File: config.mk
export PLATFORM = ihp-sg13g2
export DESIGN_NAME = parity_frame_tx_flat
export DESIGN_NICKNAME = d
export VERILOG_FILES = /design/src/rtl/parity_frame_pkg.sv /design/src/rtl/parity_frame_tx_if.sv /design/src/rtl/parity_frame_tx_parity_gen.sv /design/src/rtl/parity_frame_tx.sv /design/src/flat_wrapper.sv
export SDC_FILE = /design/constraint.sdc
export NUM_CORES = 1
export LEC_CHECK = 0
export BUFFER_PORTS_ARGS = -buffer_cell sg13g2_buf_2
export CAP_MARGIN = 20
export CORE_AREA = 18 18 81 84
export DETAILED_ROUTE_END_ITERATION = 16
export DIE_AREA = 0 0 99 102
export PLACE_DENSITY = 0.61
export SETUP_SLACK_MARGIN = 0.15
export SLEW_MARGIN = 20
export SYNTH_ARGS = -nofsm -noshare
export SYNTH_HDL_FRONTEND = slang
export SYNTH_HIERARCHICAL = 1
export SYNTH_SLANG_ARGS = --single-unit
File: constraint.sdc
create_clock -name clk -period 1.4 [get_ports clk]
set_clock_uncertainty 0.05 [all_clocks]
set_input_delay 0.14 -clock clk [delete_from_list [all_inputs] [get_ports clk]]
set_output_delay 0.14 -clock clk [all_outputs]
set_load 0.005 [all_outputs]
File: src/rtl/parity_frame_pkg.sv
// ---------------------------------------------------------------------------
// parity_frame_pkg
// Shared constants for the parity frame transmitter:
//   - 3-bit FSM state encodings (IDLE/START/DATA/PARITY/STOP)
//   - DATA_W     : nibble width
//   - FRAME_BITS : serial bits per frame (start + 4 data + parity + stop)
//   - line_level : serial line value for a given state
// ---------------------------------------------------------------------------
package parity_frame_pkg;

  localparam int DATA_W     = 4;
  localparam int FRAME_BITS = 7;

  localparam logic [2:0] IDLE   = 3'd0;
  localparam logic [2:0] START  = 3'd1;
  localparam logic [2:0] DATA   = 3'd2;
  localparam logic [2:0] PARITY = 3'd3;
  localparam logic [2:0] STOP   = 3'd4;

  // Serial line level driven while in 'state'. In DATA the line carries the
  // current LSB of the shift register; the parity bit is sent in PARITY.
  function automatic logic line_level(input logic [2:0] state,
                                      input logic       data_lsb,
                                      input logic       parity_bit);
    logic lvl;
    lvl = 1'b1;
    case (state)
      START:   lvl = 1'b0;
      DATA:    lvl = data_lsb;
      PARITY:  lvl = parity_bit;
      default: lvl = 1'b1;
    endcase
    return lvl;
  endfunction

endpackage

File: src/rtl/parity_frame_tx_if.sv
// ---------------------------------------------------------------------------
// parity_frame_tx_if
// Valid/ready nibble handshake between a producer and parity_frame_tx.
//   in_data  : nibble to transmit (producer -> transmitter)
//   in_valid : producer has a nibble on in_data
//   in_ready : transmitter can accept a nibble
// Modports: master = producer side, slave = transmitter side.
// ---------------------------------------------------------------------------
interface parity_frame_tx_if;
  logic [parity_frame_pkg::DATA_W-1:0] in_data;
  logic                                in_valid;
  logic                                in_ready;

  modport master (output in_data, output in_valid, input  in_ready);
  modport slave  (input  in_data, input  in_valid, output in_ready);
endinterface

File: src/rtl/parity_frame_tx_parity_gen.sv
// ---------------------------------------------------------------------------
// nibble_parity_gen
// Combinational parity generator for one nibble.
//   data  : 4-bit nibble
//   frame : {parity, data}
// Build option: define PARITY_ODD_EN for odd parity (inverted XOR);
// otherwise parity is even (plain XOR of the data bits).
// ---------------------------------------------------------------------------
module nibble_parity_gen
  import parity_frame_pkg::*;
(
  input  logic [DATA_W-1:0] data,
  output logic [DATA_W:0]   frame
);

`ifdef PARITY_ODD_EN
  assign frame = {~(^data), data};
`else
  assign frame = {^data, data};
`endif

endmodule

File: src/rtl/parity_frame_tx.sv
// ---------------------------------------------------------------------------
// parity_frame_tx
// Serial frame transmitter: accepts a nibble over a valid/ready handshake and
// shifts out start(0), 4 data bits LSB first, parity, stop(1), each bit held
// CLKS_PER_BIT clocks.
// Parameters:
//   CLKS_PER_BIT : clock cycles per serial bit (>= 1)
// Ports:
//   clk        : system clock, rising edge
//   rst_n      : asynchronous active-low reset
//   in_if      : nibble handshake (slave modport)
//   tx_serial  : registered serial line, idles high
//   tx_busy    : high in every state except IDLE
//   frame_done : one-cycle pulse in the final cycle of STOP
// Build option: PARITY_ODD_EN selects odd parity (see nibble_parity_gen).
// ---------------------------------------------------------------------------
module parity_frame_tx
  import parity_frame_pkg::*;
#(
  parameter int CLKS_PER_BIT = 4
) (
  input  logic              clk,
  input  logic              rst_n,
  parity_frame_tx_if.slave  in_if,
  output logic              tx_serial,
  output logic              tx_busy,
  output logic              frame_done
);

  localparam int                CNT_W    = $clog2(CLKS_PER_BIT) + 1;
  localparam logic [CNT_W-1:0]  CNT_LOAD = CNT_W'(CLKS_PER_BIT - 1);

  logic [2:0]        state_reg,     state_next;
  logic [CNT_W-1:0]  cnt_reg,       cnt_next;
  logic [1:0]        idx_reg,       idx_next;
  logic [DATA_W-1:0] shift_reg,     shift_next;
  logic              parity_reg,    parity_next;
  logic              tx_serial_reg, tx_serial_next;

  logic [DATA_W:0]   pg_frame;
  logic              bit_end;

  nibble_parity_gen u_parity_gen (
    .data  (in_if.in_data),
    .frame (pg_frame)
  );

  assign in_if.in_ready = (state_reg == IDLE);
  assign tx_busy        = (state_reg != IDLE);
  assign bit_end        = (cnt_reg == '0);
  assign frame_done     = (state_reg == STOP) && bit_end;
  assign tx_serial      = tx_serial_reg;

  always_comb begin
    state_next  = state_reg;
    cnt_next    = cnt_reg;
    idx_next    = idx_reg;
    shift_next  = shift_reg;
    parity_next = parity_reg;

    // Every non-IDLE state spends CLKS_PER_BIT cycles; the counter is loaded
    // with CLKS_PER_BIT-1 on entry and the bit ends when it reaches zero.
    if (state_reg != IDLE) begin
      if (bit_end) begin
        cnt_next = CNT_LOAD;
      end else begin
        cnt_next = cnt_reg - CNT_W'(1);
      end
    end

    case (state_reg)
      IDLE: begin
        if (in_if.in_valid) begin
          state_next  = START;
          cnt_next    = CNT_LOAD;
          idx_next    = 2'd0;
          shift_next  = pg_frame[DATA_W-1:0];
          parity_next = pg_frame[DATA_W];
        end
      end
      START: begin
        if (bit_end) state_next = DATA;
      end
      DATA: begin
        if (bit_end) begin
          shift_next = shift_reg >> 1;
          if (idx_reg == 2'd3) begin
            state_next = PARITY;
          end else begin
            idx_next = idx_reg + 2'd1;
          end
        end
      end
      PARITY: begin
        if (bit_end) state_next = STOP;
      end
      STOP: begin
        if (bit_end) state_next = IDLE;
      end
      default: begin
        state_next = IDLE;
      end
    endcase

    // The line register is loaded with the level of the state being entered,
    // so the line follows the state with no extra cycle of delay.
    tx_serial_next = line_level(state_next, shift_next[0], parity_next);
  end

  always_ff @(posedge clk or negedge rst_n) begin
    if (!rst_n) begin
      state_reg     <= IDLE;
      cnt_reg       <= '0;
      idx_reg       <= 2'd0;
      shift_reg     <= '0;
      parity_reg    <= 1'b0;
      tx_serial_reg <= 1'b1;
    end else begin
      state_reg     <= state_next;
      cnt_reg       <= cnt_next;
      idx_reg       <= idx_next;
      shift_reg     <= shift_next;
      parity_reg    <= parity_next;
      tx_serial_reg <= tx_serial_next;
    end
  end

endmodule

File: src/flat_wrapper.sv
// flat-port wrapper written by rule: the top's interface ports become plain ports
module parity_frame_tx_flat import parity_frame_pkg::*;
#(
  parameter int CLKS_PER_BIT = 4
)
  (clk, rst_n, tx_serial, tx_busy, frame_done, in_if_in_data, in_if_in_valid, in_if_in_ready);
  parity_frame_tx_if in_if_i ();
  input  logic clk;
  input  logic rst_n;
  output logic tx_serial;
  output logic tx_busy;
  output logic frame_done;
  input wire logic [$bits(in_if_i.in_data)-1:0] in_if_in_data;
  input wire logic [$bits(in_if_i.in_valid)-1:0] in_if_in_valid;
  output wire logic [$bits(in_if_i.in_ready)-1:0] in_if_in_ready;
  assign in_if_i.in_data = in_if_in_data;
  assign in_if_i.in_valid = in_if_in_valid;
  assign in_if_in_ready = in_if_i.in_ready;
  parity_frame_tx #(.CLKS_PER_BIT(CLKS_PER_BIT)) u_core (.clk(clk), .rst_n(rst_n), .in_if(in_if_i), .tx_serial(tx_serial), .tx_busy(tx_busy), .frame_done(frame_done));
endmodule
======== After elaboration in Yosys (flattened, before gate mapping) ========
Index checks and enable logic that the tools add are counted.
storage, ports and cells
  register bits ........................... 14
  bits of input ports ..................... 7
  output and inout port bits .............. 4
  word-level logic and storage cells ...... 49
cells by class
  add/subtract/negate cells ............... 2
  equal/unequal tests ..................... 11
  multiplexer cells ....................... 21
  reductions and logical operators ........ 8
operators with widths
  operator             number
  $mux 3               10
  $pmux 3 s5           1
  $eq 3x2->1 const B   4
  $mux 4               2
  $pmux 4 s2           1
  $eq 3x1->1 const B   2
  $logic_not 3->1      2
  $mux 2               3
  $ne 2x2->1 const B   2
  $pmux 2 s2           1
  $reduce_and 4->1     1
  $reduce_xor 4->1     1
  $eq 3x3->1 const B   1
  $pmux 1 s3           1
  $reduce_and 3->1     1
  $reduce_bool 3->1    1
  $sub 3x1->3 const B  1
  $add 2x1->2 const B  1
  $eq 2x2->1 const B   1
  $mux 1               2
  $ne 2x1->1 const B   1
  $reduce_bool 2->1    1
  $logic_and 1x1->1    1

======== Longest topological paths before layout ========
  word-level depth ........................ 6
  depth in mapped cells ................... 8

======== Hierarchy ========
The synthesis kept the hierarchy.
modules (own cells, without submodules)
  module             instances  cells an instance  area an instance (sq um)
  parity_frame_tx    1          71                 1239.1
  nibble_parity_gen  1          7                  72.6

======== Worst setup path before layout ========
Ideal clock, no wire load.
  path kind ............................... flip-flop to flip-flop
  from .................................... register u_core.state_reg[0]
  to ...................................... register u_core.tx_serial_reg, in the netlist u_core/tx_serial
  setup time .............................. 0.127 ns
  data arrival time ....................... 0.923 ns
  required time ........................... 1.223 ns
  slack ................................... 0.300 ns
  stages on the path, launching flop included .. 9
  cells stage by stage .................... dfrbpq_1 nor2_2 nand2b_2 inv_4 and2_2 buf_8 mux2_2 and2_1 a22oi_1
on the way
  elaborated cells between the ends (all ways) .. 18
  classes of those cells .................. eq/ne (7); mux (10); reduce/logical (1)
RTL lines
  item                          RTL line                source
  start: declaration            parity_frame_tx.sv:33   logic [2:0] state_reg, state_next;
  start signal: assignment      parity_frame_tx.sv:119  state_reg <= state_next;
  $logic_not 3->1               --
  named net in_if_in_ready      flat_wrapper.sv:15      output wire logic [$bits(in_if_i.in_ready)-1:0] in_if_in_ready;
  $mux 1                        parity_frame_tx.sv:71   case (state_reg)
  named net u_core.parity_next  parity_frame_tx.sv:37   logic parity_reg, parity_next;
  $pmux 1 s3                    parity_frame_pkg.sv:27  case (state)
  end signal: assignment        parity_frame_tx.sv:124  tx_serial_reg <= tx_serial_next;
  end: declaration              parity_frame_tx.sv:38   logic tx_serial_reg, tx_serial_next;
The timed path passes the listed nets, and every way through them passes these cells.
A chain may end at the register's enable or synchronous reset.

======== Worst setup path in the final report ========
  from .................................... register u_core.cnt_reg[0]
  to ...................................... register u_core.idx_reg[0]
on the way
  word-level cells in the longest chain between the ends .. 3
ends and longest elaborated chain
  item                               RTL line                source
  start: declaration                 parity_frame_tx.sv:34   logic [CNT_W-1:0] cnt_reg, cnt_next;
  start signal: assignment           parity_frame_tx.sv:120  cnt_reg <= cnt_next;
  $logic_not 3->1                    parity_frame_tx.sv:50   assign bit_end = (cnt_reg == '0);
  $ne 2x1->1 (no source line)        --
  $reduce_and 4->1 (no source line)  --
  end signal: assignment             parity_frame_tx.sv:121  idx_reg <= idx_next;
  end: declaration                   parity_frame_tx.sv:35   logic [1:0] idx_reg, idx_next;
No other way between the ends.

==> flow_metrics.py <==
metrics = {
    "placed_design": {
        "port_buffers": 10,
        "place.gp.congestion": 0.485,
        "placed_cells": 84,
        "dp_hpwl_um": 1520,
    },
    "die": {
        "ios": 11,
        "dieArea_mm2": 0.0101,
        "core_area_mm2": 0.00401,
        "rows": 17,
        "die_w_um": 99,
        "tap-cell-count": 0,
        "fp.dieH_um": 102,
        "initial_core_util_pct": 32.7,
    },
    "cells_and_area": {
        "largest_reg_flops": 4,
        "nets": 96,
        "num_antenna_cells": 0,
        "area_growth_pct": 5.67,
        "drive_above_1_share_pct": 24.1,
        "layout.cells.non_filler": 87,
        "fillers": 267,
    },
    "global_routing": {
        "grt_max_degree": 9,
        "overflow": 0,
        "grt_pass1_vias": 583,
        "grt_usage_pct": 3.09,
        "antenna_found_initial": 0,
        "grt_pass1_wl_um": 3310,
    },
    "setup_path": {
        "r2r_setup_slack_ns": 0.21,
        "reg2regPathDepth": 5,
        "cp_max_fo": 6,
        "crit_path_start": "u_core/cnt_reg[0]",
        "crit_path_end_kind": "register",
        "startpoint_type": "register",
        "timing.critical_path.to": "u_core/idx_reg[0]",
        "reg2reg_to": "u_core/idx_reg[0]",
        "crit_arrival_ns": 1.20,
        "path_class": "reg -> reg",
        "critPathTopFamily": "simple AND/OR/NAND/NOR gates",
        "path_cells": "or3_1, nor3_1, nor2_1, a22oi_1, inv_1",
        "cp_slowest_cell": "nor3_1",
        "worst-path-buf-inv": 1,
        "slowest_delay_ns": 0.29,
        "cp.depth": 5,
        "worstPathRequired_ns": 1.42,
        "r2r_start": "u_core/cnt_reg[0]",
    },
    "sta": {
        "fin_setup_tns_ns": 0,
        "fin_crit_ns": 1.19,
        "period_share_pct": 84.8,
        "hold_viol": 0,
        "slew_viol_final": 0,
        "fmax_mhz": 843,
        "rsz0062_at_grt": "true",
        "worst_slew_pin_slew_ns": 0.315,
        "drv_fanout": 0,
        "hold_ws_ns": 0.0864,
        "max_slew_margin_pct": 87.5,
        "setup_violations": 0,
    },
    "route": {
        "drtIter0Drc": 52,
        "vias": 539,
        "routed_wl_um": 1920,
        "dr.pass1.iters": 4,
        "ant_nets": 0,
        "wl_per_cell_um": 22.1,
        "drc": 0,
        "routed_via_density": 6.20,
    },
    "clocking": {
        "clk_latency_ns": 0.17,
        "cts_root_buf": "buf_2",
        "clk_pin_slew_ns": 0.08,
        "h-tree-depth": 1,
        "cts_setup_buffers": 0,
        "cts.sinks": 14,
        "cts_tree": "done",
        "clockBufferDepth": 2,
        "cts_hold_buf": 0,
        "numCtsBuffers": 3,
    },
    "worst_hold_path": {
        "hold_class": "in -> reg",
        "holdPathStages": 3,
        "hold_start": "in_if_in_data[3]",
    },
    "synthesis": {
        "syn_area_mm2": 0.00131,
        "synth_cell_types": 28,
        "netlist_instances": 78,
        "yosys_most_used_dff": "dfrbpq_1",
        "avgSynthCellArea_um2": 16.8,
        "yosys_warnings": 5,
        "synth-seq-cells": 14,
        "synth_top_area_share_pct": 52.3,
        "synth-seq-area-share_pct": 52.3,
        "syn_nets": 85,
        "synth_top_area_cell": "dfrbpq_1",
        "synthTopCellsByArea": "dfrbpq_1 52%, nand2_1 6.1%, a22oi_1 3.3%",
    },
    "job": {
        "drv_cap": 0,
    },
    "pwr": {
        "powerDensity_mw_per_mm2": 1000,
        "peakVddDrop_v": 0.00459,
        "leakagePower_nw": 169,
        "total_power_w": 0.00139,
    },
    "outcome": {
        "status": "complete, no violations",
    },
}
how the worst min path moves through the flow:
stage | end | slack [ns]
after floorplan | u_core/cnt_reg[0] | 0.19
after global placement | u_core/shift_reg[2] | 0.23
after detailed placement | u_core/shift_reg[2] | 0.23
after CTS | u_core/shift_reg[3] | 0.08
after global routing | u_core/shift_reg[3] | 0.09
final | u_core/shift_reg[3] | 0.09
per-stage QoR:
| step | instance area [um2] | worst slack (ns) | utilization [%] |
|---|---|---|---|
| 2_1_floorplan | 1310 | 0.300 | - |
| 3_3_place_gp | 1360 | 0.241 | 33.8 |
| 3_5_place_dp | 1360 | 0.223 | 33.8 |
| 4_1_cts | 1380 | 0.202 | 34.5 |
| 5_1_grt | 1390 | 0.120 | 34.6 |
| 6_report | 1390 | 0.213 | 34.6 |
power by group:
group | switching, W | internal [W]
clock network | 0.0000749 | 0.0000431
logic | 0.000226 | 0.000201
registers | 0.0000784 | 0.000770
total | 0.000379 | 0.00101
worst register-to-register path: cells and delay by family, from the launching register on:
family	cells	stage delay (ns)
DFF	1	0.24
buffers and inverters	1	0.04
and+or+nand+nor	3	0.64
AOI/OAI and AO/OA	1	0.11
metal layers:
| layer | routed length [um] | up-vias | GRT usage, % | part of all wire [%] |
|---|---|---|---|---|
| Metal4 | 18 | 0 | 0 | 0.94 |
| Metal3 | 968 | 6 | 5.35 | 50 |
| Metal2 | 934 | 245 | 7.15 | 49 |
| Metal5 | 0 | - | 0 | 0 |
| Metal1 | - | 288 | - | - |
synthesized netlist by cell type (3+ instances only):
| master | instances |
|---|---|
| dfrbpq_1 | 14 |
| nand2_1 | 11 |
| inv_1 | 7 |
| a22oi_1 | 4 |
| buf_1 | 4 |
| a21oi_1 | 3 |
| nor2_1 | 3 |
| nor3_1 | 3 |
| o21ai_1 | 3 |
final cells by class:
type,count,area [um2],area share [%]
Sequential cell,14,688,49.6
Multi-Input combinational cell,51,524,37.8
Timing Repair Buffer,11,98.0,7.07
Inverter,8,49.0,3.53
Clock buffer,3,27.2,1.96
what timing repair did:
item	CTS	global route
resized for setup	0	1
endpoints found under the hold margin	0	0
setup endpoints to repair	0	4
logic make-up (layout without fill, tap and decap cells):
logic type      Yosys count  in the layout  synth area share [%]
compound gates           12             12                  9.53
simple gates             34             34                  24.1
xor+xnor                  3              3                  3.32
buf+inv                  13             22                  7.75
flops                    14             14                  52.3
mux                       2              2                  3.04
layout by cell type, fill, tap and decap left out:
cell type,count
buf_2,13
dfrbpq_1,13
nand2_1,11
inv_1,7
a22oi_1,4
a21oi_1,3
nor3_1,3
nor2_1,3
o21ai_1,3
or3_1,2
nand2b_1,2
mux2_2,2
and2_1,2
nand3_1,2
and3_1,2
xnor2_1,2
nor2_2,1
nand2b_2,1
inv_4,1
and2_2,1
nor4_1,1
a221oi_1,1
nor2b_1,1
nand4_1,1
a21o_1,1
or3_2,1
buf_1,1
dfrbpq_2,1
xor2_1,1
No activity file was read; power rests on OpenSTA's default activity.
